## config.mk

```make
export PLATFORM = asap7
export DESIGN_NAME = dapuf_eval_ctrl
export DESIGN_NICKNAME = d
export VERILOG_FILES = /design/src/rtl/dapuf_eval_ctrl.sv
export SDC_FILE = /design/constraint.sdc
export NUM_CORES = 1
export LEC_CHECK = 0
export BUFFER_PORTS_ARGS = -buffer_cell BUFx4_ASAP7_75t_R
export CORE_AREA = 1 1 13.1 7.3
export CORNER = TC
export CTS_CLUSTER_SIZE = 30
export DETAILED_ROUTE_END_ITERATION = 8
export DIE_AREA = 0 0 14.1 8.3
export PLACE_DENSITY = 0.85
export SLEW_MARGIN = 0
export SYNTH_ARGS = -nofsm -noshare
export SYNTH_HDL_FRONTEND = slang
export SYNTH_SLANG_ARGS = --single-unit
```

## constraint.sdc

```tcl
# times in ps, capacitances in fF
create_clock -name clk -period 350 [get_ports clk]
set_clock_uncertainty 15 [all_clocks]
set_input_delay 70 -clock clk [delete_from_list [all_inputs] [get_ports clk]]
set_output_delay 70 -clock clk [all_outputs]
set_load 5 [all_outputs]
```

## src/rtl/dapuf_eval_ctrl.sv

```systemverilog
// Evaluation sequencer for a double-arbiter PUF: drives challenge and excite lines,
// synchronises the arbiter response, and majority-votes NUM_EVAL samples per challenge.
module dapuf_eval_ctrl #(
    parameter int CHAL_W     = 40,
    parameter int SETTLE_CYC = 8,
    parameter int NUM_EVAL   = 5,
    localparam int CNT_W     = $clog2(NUM_EVAL + 1)
) (
    input  logic              clk,
    input  logic              rst_n,
    input  logic              start,
    input  logic [CHAL_W-1:0] challenge_in,
    output logic              busy,
    output logic              done,
    output logic              response_out,
    output logic [CNT_W-1:0]  ones_count,
    output logic              unstable,
    output logic [CHAL_W-1:0] puf_challenge,
    output logic              puf_exciteL,
    output logic              puf_exciteR,
    input  logic              puf_response
);

    localparam int PH_W = $clog2(SETTLE_CYC);
    localparam logic [PH_W-1:0]  PH_LAST   = PH_W'(SETTLE_CYC - 1);
    localparam logic [CNT_W-1:0] EVAL_LAST = CNT_W'(NUM_EVAL);
    localparam logic [CNT_W-1:0] HALF      = CNT_W'(NUM_EVAL / 2);

    typedef enum logic [2:0] {
        IDLE = 3'd0,
        LOAD = 3'd1,
        HIGH = 3'd2,
        LOW  = 3'd3,
        DONE = 3'd4
    } state_t;

    state_t            state_r;
    state_t            state_s;
    logic [PH_W-1:0]   phase_r;
    logic [CNT_W-1:0]  eval_r;
    logic [CNT_W-1:0]  ones_r;
    logic              sync1_r;
    logic              sync2_r;
    logic              resp_r;
    logic              unst_r;
    logic [CHAL_W-1:0] chal_r;
    logic              excite_r;
    logic              busy_r;
    logic              done_r;
    logic              phase_last_s;
    logic              accept_s;

    // Next-state logic; every phase state leaves on its last phase cycle.
    always_comb begin
        state_s      = state_r;
        phase_last_s = (phase_r == PH_LAST);
        accept_s     = 1'b0;
        case (state_r)
            IDLE: begin
                if (start) begin
                    state_s  = LOAD;
                    accept_s = 1'b1;
                end else begin
                    state_s = IDLE;
                end
            end
            LOAD: begin
                if (phase_last_s) state_s = HIGH;
                else              state_s = LOAD;
            end
            HIGH: begin
                if (phase_last_s) state_s = LOW;
                else              state_s = HIGH;
            end
            LOW: begin
                if (phase_last_s) begin
                    if (eval_r < EVAL_LAST) state_s = HIGH;
                    else                    state_s = DONE;
                end else begin
                    state_s = LOW;
                end
            end
            DONE:    state_s = IDLE;
            default: state_s = IDLE;
        endcase
    end

    // State, phase counter and evaluation counter.
    always_ff @(posedge clk or negedge rst_n) begin
        if (!rst_n) begin
            state_r <= IDLE;
            phase_r <= '0;
            eval_r  <= '0;
        end else begin
            state_r <= state_s;
            if ((state_s != state_r) || (state_r == IDLE) || (state_r == DONE)) begin
                phase_r <= '0;
            end else begin
                phase_r <= phase_r + PH_W'(1);
            end
            if (accept_s) begin
                eval_r <= '0;
            end else if ((state_r == HIGH) && (state_s == LOW)) begin
                eval_r <= eval_r + CNT_W'(1);
            end
        end
    end

    // Two-flop synchroniser for the asynchronous arbiter response.
    always_ff @(posedge clk or negedge rst_n) begin
        if (!rst_n) begin
            sync1_r <= 1'b0;
            sync2_r <= 1'b0;
        end else begin
            sync1_r <= puf_response;
            sync2_r <= sync1_r;
        end
    end

    // Sample accumulation and result registers; results hold until the next accept.
    always_ff @(posedge clk or negedge rst_n) begin
        if (!rst_n) begin
            ones_r <= '0;
            resp_r <= 1'b0;
            unst_r <= 1'b0;
            chal_r <= '0;
        end else begin
            if (accept_s) begin
                ones_r <= '0;
                chal_r <= challenge_in;
            end else if ((state_r == HIGH) && (state_s == LOW)) begin
                ones_r <= ones_r + CNT_W'(sync2_r);
            end
            if ((state_s == DONE) && (state_r != DONE)) begin
                resp_r <= (ones_r > HALF);
                unst_r <= (ones_r != '0) && (ones_r != EVAL_LAST);
            end
        end
    end

    // Registered control outputs decoded from the next state so they align with it.
    always_ff @(posedge clk or negedge rst_n) begin
        if (!rst_n) begin
            excite_r <= 1'b0;
            busy_r   <= 1'b0;
            done_r   <= 1'b0;
        end else begin
            excite_r <= (state_s == HIGH);
            busy_r   <= (state_s == LOAD) || (state_s == HIGH) || (state_s == LOW);
            done_r   <= (state_s == DONE);
        end
    end

    assign busy          = busy_r;
    assign done          = done_r;
    assign response_out  = resp_r;
    assign ones_count    = ones_r;
    assign unstable      = unst_r;
    assign puf_challenge = chal_r;
    assign puf_exciteL   = excite_r;
    assign puf_exciteR   = excite_r;

endmodule

```

==> reports/metrics.cfg, run 1 <==
[synthesis]
ys_types=24
ys_seq_area_share_pct=59.4
postSynthCellCount=250
synth_most_common_cell=DFFASRHQNx1
avgSynthCellArea_um2=0.148
synth_warnings=1
async_flop_share_pct=100
syn-cell-area_um2=37.0
synth_top_cells_by_count=DFFASRHQNx1 (58), INVx1 (51), AO21x1 (41)
synth_seq_cells=58
synth_top_cell_by_area=DFFASRHQNx1
synth-main-ff-cell=DFFASRHQNx1
synth_top_area_share_pct=59.4
ys_top_cells_by_area=DFFASRHQNx1 (59%), AO21x1 (9.7%), AND2x2 (9.5%)

[cts]
cts_htree_levels=3
cts.sinks=58
clkTransAtPathRegs_ps=19
cts_buffers=9
post_cts_resized=0
clk_latency_ps=61
clk_path_buf_depth=2
root_buffer=BUFx4
tritoncts=done

[routing]
dr.pass1.iters=4
wl_m4_um=105
wl_um=771
avgViaCountPerCell=5.97
wl_m2_um=289
postRouteAntennaNets=0
drcViolationCount=0
vias=2705
wl_m3_um=326
first_iter_violations=63
wl_per_cell_um=1.70

[power]
p_clk_share_pct=53.0
sw_frac_of_total_pct=25.8
p_comb_share_pct=9.0
leakage_nw=48.0
seqPwrFrac_pct=37.9
ir_worst_vdd_uv=2400
p_int_w=0.000231
power_switching_w=0.0000802
power_density_nw_per_um2=6030

[grt]
grt_overflow=0
grt_pass1_vias=2628
grt_max_degree=59
grt_usage_pct=8.50
grt_pass1_wl_um=1220

[die]
fp.dieArea_um2=117
rows=23
die-height_um=8.30
die_w_um=14.1
coreArea_um2=74.8
start_util_pct=49.5
ios=93

[worst_setup_path]
critical-path-slowest-cell=DFFASRHQNx1
reg2reg_from=done
critPathArrivalTime_ps=329
end_kind=flop
cp_slowest_stage_delay_ps=90
reg2reg_depth=4
cp_cell_sequence=NAND2x2, OR2x2, BUFx3, AO21x1
worstSetupPathType=flop to flop
rrSetupSlack_ps=49
crit_path_end=puf_challenge[1]
worst_setup_path_start_kind=flop
crit_required_ps=378
worstSetupStartpoint=done
worst_r2r_endpoint=puf_challenge[1]
path_max_fanout=23

[sta]
report.final.slew_viol_count=0
fin_tns_setup_ps=0
rsz0062_at_grt=false
max_freq_ghz=3.32
timing_hold_violations_final=0
worst_pin_slew_ps=168
relSlewSlack_pct=47.5
fin_ws_ps=48.9
post-route-period-util_pct=86.0
setup_viol=0
period_minus_slack_ps=301

[placement]
numPortBuffers=92
place_congestion=0.561
dp_slack_ps=53.8
dp_hpwl_um=601
dp.cells=436

[hold_path]
min_path_type=primary input to async pin

[run_status]
outcome=completed

[layout]
utilization_pct=68.9
layout.cells.non_filler=453
fill_cells=380
drive_gt1_share_pct=41.8
nNetsFinal=446
diodes=0
area_growth_pct=39.4

[flow_run]
max-cap-violations=0

-- state kept, by name, summed over array words and instances (netlist names) --
signal         flops
busy               1
done               1
eval_r             3
ones_count         3
phase_r            3
puf_challenge     40
puf_exciteL        1
response_out       1
state_r            2
sync1_r            1
sync2_r            1
unstable           1
-- final cells by class --
| class | count | area [um2] | share of cell area, % |
|---|---|---|---|
| multi-input combinational | 127 | 11.8 | 22.9 |
| inverter | 53 | 2.35 | 4.55 |
| tap | 46 | 1.34 | 2.60 |
| tie | 58 | 2.54 | 4.92 |
| clock buffer | 16 | 1.92 | 3.73 |
| timing repair buffer | 95 | 9.64 | 18.7 |
| sequential | 58 | 22.0 | 42.6 |
-- cells in the final DEF (no fill, tap or decap) --
cell type,Yosys,routed
AND4x1,1,1
DFFASRHQNx1,58,58
INVx2,2,2
OR4x1,3,3
NOR2x1,4,4
BUFx4,0,101
OA211x2,1,1
BUFx10,0,3
BUFx8,0,1
AO21x1,41,41
XOR2x2,3,3
OAI21x1,2,2
OR3x1,6,6
AO21x2,1,1
TIEHIx1,1,58
XNOR2x1,1,1
OR2x2,5,5
INVx1,51,51
NAND2x2,1,1
BUFx3,2,2
AND2x2,40,40
NAND2x1,4,4
OA21x2,5,5
AND3x1,6,6
BUFx2,9,4
AND3x2,1,1
OR5x1,2,2
-- logic make-up after synthesis --
| logic type | count (synthesis) | share of synthesized area, % |
|---|---|---|
| AO/OA/AOI/OAI | 50 | 12.3 |
| buffers and inverters | 64 | 8.59 |
| other | 1 | 0.118 |
| flip-flops | 58 | 59.4 |
| XOR/XNOR | 4 | 1.77 |
| AND/OR/NAND/NOR | 73 | 17.8 |
-- stage by stage --
stage                     area [um2]  hold WS (ps)  total power [W]
after detailed placement        49.6          33.3         0.000149
final                           51.6          4.39         0.000311
after global placement          49.6          32.1         0.000149
after global routing            51.6          7.99         0.000320
after floorplan                 39.5          31.6         0.000130
after CTS                       51.6          16.8         0.000313
-- worst min path at each step --
stage	endpoint
after floorplan	sync2_r
after global placement	sync2_r
after detailed placement	sync2_r
after CTS	sync1_r
after global routing	puf_challenge[1]
final	puf_challenge[1]
-- per-layer routing --
| metal | vias up | global-route usage [%] | part of all wire (%) |
|---|---|---|---|
| M3 | 211 | 14.5 | 42 |
| M5 | 0 | 3.76 | 6.6 |
| M2 | 1428 | 19.1 | 37 |
| M6 | 0 | 0 | 0 |
| M7 | - | 0 | 0 |
| M1 | 1010 | - | - |
| M4 | 56 | 5.11 | 14 |
-- critical path, delay by kind of cell (launching register included) --
family | cells | cell delay, ps
buf+inv | 1 | 52
flops | 1 | 90
simple gates | 2 | 94
compound gates | 1 | 28
-- power by group through the flow --
stage | sequential [W] | clock, W | combinational [W]
after floorplan | 0.000121 | 0 | 0.00000927
after global placement | 0.000121 | 0 | 0.0000275
after detailed placement | 0.000121 | 0 | 0.0000277
after CTS | 0.000118 | 0.000167 | 0.0000279
after global routing | 0.000118 | 0.000173 | 0.0000295
final | 0.000118 | 0.000165 | 0.0000281
-- what timing repair did --
| action | in CTS | in global routing |
|---|---|---|
| endpoints found under the hold margin | 1 | 0 |
| setup buffers | 0 | 0 |
| hold buffers | 1 | 0 |
(Power assumes the default switching activity.)
==> inputs of run 2 (changes only) <==
CORE_AREA = 2 2 14.1 8.3   (was 1 1 13.1 7.3)
DIE_AREA = 0 0 16.1 10.3   (was 0 0 14.1 8.3)
GPL_ROUTABILITY_DRIVEN = 0   (was default)
MAX_ROUTING_LAYER = M5   (was default)
==> run 2 against run 1 <==
Wire length increased by 5.6%. Critical path type unchanged. Largest power group unchanged. Critical path depth unchanged. Non-clock buffer count unchanged.
==> reports/metrics.cfg, run 2 (same netlist as run 1, synthesis figures left out) <==
[grt]
use_m3_pct=11.8
grt_overflow=0
use_m2_pct=11.1
grt_pass1_wl_um=1270
grt_pass1_vias=2493
grt_max_degree=59
top_usage_layer=M3
use_m4_pct=2.65
grt_usage_pct=7.87

[sta]
worst_pin_slew_ps=135
report.final.slew_viol_count=0
period_minus_slack_ps=305
fin_tns_setup_ps=0
rsz0062_at_grt=false
fin_ws_ps=45.1
timing_hold_violations_final=0
relSlewSlack_pct=57.7
max_freq_ghz=3.28
setup_viol=0
post-route-period-util_pct=87.1

[worst_setup_path]
crit_required_ps=378
worstSetupPathType=flop to flop
worst_setup_path_start_kind=flop
reg2reg_from=done
worstSetupStartpoint=done
end_kind=flop
rrSetupSlack_ps=45
critPathArrivalTime_ps=333
path_max_fanout=25

[layout]
final_common_cell=BUFx4
layout_common_cells=BUFx4 (101), DFFASRHQNx1 (58), TIEHIx1 (58)
nNetsFinal=446
area_growth_pct=38.4
utilization_pct=71.6
drive_gt1_share_pct=41.8
largest_register_ffs=40
diodes=0
layout.cells.non_filler=451

[routing]
avgViaCountPerCell=6.07
postRouteAntennaNets=0
dr.pass1.iters=3
wl_um=814
drcViolationCount=0
wl_per_cell_um=1.80
vias=2738
first_iter_violations=49

[power]
seqPwrFrac_pct=41.6
power_switching_w=0.0000861
leakage_nw=47.6
p_comb_share_pct=9.8
ir_worst_vdd_uv=2330
sw_frac_of_total_pct=30.4
p_clk_share_pct=48.6
finalPower_w=0.000283
power_density_nw_per_um2=5530
p_int_w=0.000197

[cts]
cts_htree_levels=3
cts.sinks=58
cts_hold_buf=0
root_buffer=BUFx4
post_cts_resized=0
tritoncts=done
clk_path_buf_depth=2
clk_latency_ps=61
cts_setup_buffers=0
cts_buffers=9
clkTransAtPathRegs_ps=20

[die]
ios=93
die_w_um=16.1
coreArea_um2=71.5
fp.dieArea_um2=166
rows=22
die-height_um=10.3
start_util_pct=51.7

[run_status]
outcome=completed

[placement]
numPortBuffers=92
dp.cells=434
dp_hpwl_um=658
dp_slack_ps=51.6

[hold_path]
min_path_type=primary input to async pin

[flow_run]
max-cap-violations=0

run 2: cell count changes in the layout (fill, tap and decap cells not counted), sizes merged:
cell / before / now
INV: 53 / 57
BUF: 111 / 107
run 2: area by class of cell:
| class | instances | area [um2] |
|---|---|---|
| Multi-Input combinational cell | 127 | 11.8 |
| Clock inverter | 4 | 0.321 |
| Tie cell | 58 | 2.54 |
| Sequential cell | 58 | 22.0 |
| Fill cell | 348 | 20.3 |
| Inverter | 53 | 2.35 |
| Timing Repair Buffer | 95 | 9.70 |
| Tap cell | 44 | 1.28 |
| Clock buffer | 12 | 1.24 |
run 2: worst max-delay path: stages, from the launching register on:
cell	delay, ps
DFFASRHQNx1	90
NAND2x2	36
OR2x2	53
BUFx3	51
AO21x1	29
run 2: power groups by stage:
stage / logic, W / clock network (W) / registers (W)
final: 0.0000278 / 0.000138 / 0.000118
after global routing: 0.0000293 / 0.000145 / 0.000118
after CTS: 0.0000276 / 0.000139 / 0.000118
after detailed placement: 0.0000275 / 0 / 0.000121
after global placement: 0.0000273 / 0 / 0.000121
after floorplan: 0.00000927 / 0 / 0.000121
run 2: path summary, 6_finish.rpt:
path / end / depth (start not counted)
worst max-delay path: puf_challenge[16] / 4
worst min-delay path: state_r[0] / 1
worst max register to register: puf_challenge[16] / 4
worst min register to register: sync2_r / 1
max in group asynchronous: puf_challenge[30] / 1
min in group clk: sync1_r / 2
run 2: layer usage:
layer  up-vias  wire length, um
M1        1010                -
M2        1419              250
M3         218              393
M4          91               79
M5           0               90
M6           0                0
M7           -                0
run 2: through the flow:
stage | hold WS, ps | cell area (um2)
3_5_place_dp | 33.8 | 49.6
2_1_floorplan | 31.6 | 39.5
4_1_cts | 0.434 | 51.1
5_1_grt | 15.3 | 51.2
3_3_place_gp | 32.3 | 49.6
6_report | 17.7 | 51.2
==> inputs of run 3 (changes only) <==
REMOVE_ABC_BUFFERS = 1   (was default)
==> run 3 against run 2 <==
Via count up 1.1%. Utilization down 0.37 points. Clock power fell by 9%. Register-to-register slack worse by 3 ps. Final cell count decreased by 0.22%. Global-route usage grew 0.37 points. Critical path type unchanged.
==> reports/metrics.cfg, run 3 (same netlist as run 1, synthesis figures left out) <==
[routing]
postRouteAntennaNets=0
wl_um=850
wl_per_cell_um=1.89
first_iter_violations=65
wl_m3_um=443
dr.pass1.iters=3
vias=2768
avgViaCountPerCell=6.15
wl_m4_um=92
wl_m2_um=230
drcViolationCount=0

[worst_setup_path]
critical_path.top_delay_family=simple AND/OR/NAND/NOR gates
end_kind=flop
cp_cell_sequence=NAND2x2, OR2x2, BUFx3, AO21x1
worst_setup_path_start_kind=flop
reg2reg_from=done
worstSetupPathType=flop to flop
crit_required_ps=377
cp_slowest_stage_delay_ps=90
path_max_fanout=23
worstPathBufferInverterCount=1
critical-path-slowest-cell=DFFASRHQNx1
worstSetupStartpoint=done
critPathArrivalTime_ps=335

[grt]
grt_pass1_wl_um=1340
grt_overflow=0
grt_pass1_vias=2700
grt_max_degree=59
grt_usage_pct=8.24

[power]
p_int_w=0.000194
p_comb_share_pct=10.3
power_switching_w=0.0000784
leakage_nw=47.1
power_density_nw_per_um2=5350
ir_worst_vdd_uv=2520
sw_frac_of_total_pct=28.8
p_clk_share_pct=46.3
seqPwrFrac_pct=43.3

[placement]
dpl_cell_area_um2=49.5
numPortBuffers=92
dp_hpwl_um=672

[cts]
clkTransAtPathRegs_ps=18
post_cts_resized=0
cts_buffers=9
root_buffer=BUFx4
tritoncts=done
clk_path_buf_depth=2
cts.sinks=58
clk_latency_ps=60
cts_htree_levels=3

[sta]
timing_hold_violations_final=0
setup_viol=0
post-route-period-util_pct=87.9
rsz0062_at_grt=false
report.final.slew_viol_count=0
max_freq_ghz=3.25
period_minus_slack_ps=308
worst_pin_slew_ps=175
relSlewSlack_pct=45.3
fin_tns_setup_ps=0

[die]
die_w_um=16.1
start_util_pct=51.7
ios=93
fp.dieArea_um2=166
rows=22
die-height_um=10.3
coreArea_um2=71.5

[layout]
drive_gt1_share_pct=41.6
utilization_pct=71.2
largest_register_ffs=40
area_growth_pct=37.7
final_common_cell=BUFx4
nNetsFinal=446
fill_cells=333
finalInstanceArea_um2=50.9
layout_common_cells=BUFx4 (101), DFFASRHQNx1 (58), TIEHIx1 (58)
diodes=0

[flow_run]
max-cap-violations=0

[run_status]
outcome=completed

[hold_path]
min_path_type=primary input to async pin

run 3: cell types whose count changed in the layout (fill, tap and decap cells not counted), sizes merged:
cell | previous run | this run
INV | 57 | 53
BUF | 107 | 110
run 3: area by class of cell:
type	instances	area (um2)	area share [%]
clock buffer	15	1.36	2.66
tap	44	1.28	2.52
multi-input combinational	127	11.8	23.1
tie	58	2.54	4.98
sequential	58	22.0	43.2
timing repair buffer	95	9.64	18.9
inverter	53	2.35	4.61
run 3: worst paths after layout:
check                      depth (start not counted)  slack (ps)           endpoint
max in group asynchronous                          1         259         phase_r[0]
min reg2reg                                        1          29            sync2_r
min in group clk                                   2          20            sync1_r
min                                                1           5   puf_challenge[2]
max reg2reg                                        4          42  puf_challenge[37]
max                                                4          42  puf_challenge[37]
run 3: power by group through the flow:
stage | sequential (W) | clock, W | combinational (W)
after floorplan | 0.000121 | 0 | 0.00000927
after global placement | 0.000121 | 0 | 0.0000275
after detailed placement | 0.000121 | 0 | 0.0000278
after CTS | 0.000118 | 0.000127 | 0.0000278
after global routing | 0.000118 | 0.000133 | 0.0000297
final | 0.000118 | 0.000126 | 0.0000281
run 3: stage by stage:
step                      hold WS [ps]  cells  power [W]  worst slack (ps)
after floorplan                   31.6    296   0.000130              51.3
after global routing              16.3    450   0.000281              35.0
after global placement            31.8    434   0.000149              57.3
after detailed placement          32.0    434   0.000149              48.8
after CTS                         1.12    449   0.000272              47.2
final                             5.04    450   0.000272              42.4
run 3: routing by layer:
layer / vias to the layer above / GRT usage, % / part of all wire, %
M1: 1009 / - / -
M2: 1464 / 10.1 / 27
M3: 201 / 13.4 / 52
M4: 94 / 3.58 / 11
M5: 0 / 4.11 / 9.8
M6: 0 / - / 0
M7: - / - / 0
run 3: repair_timing:
item | CTS | global route
hold buffers | 0 | 1
setup buffers | 0 | 0
endpoints found under the hold margin | 0 | 1
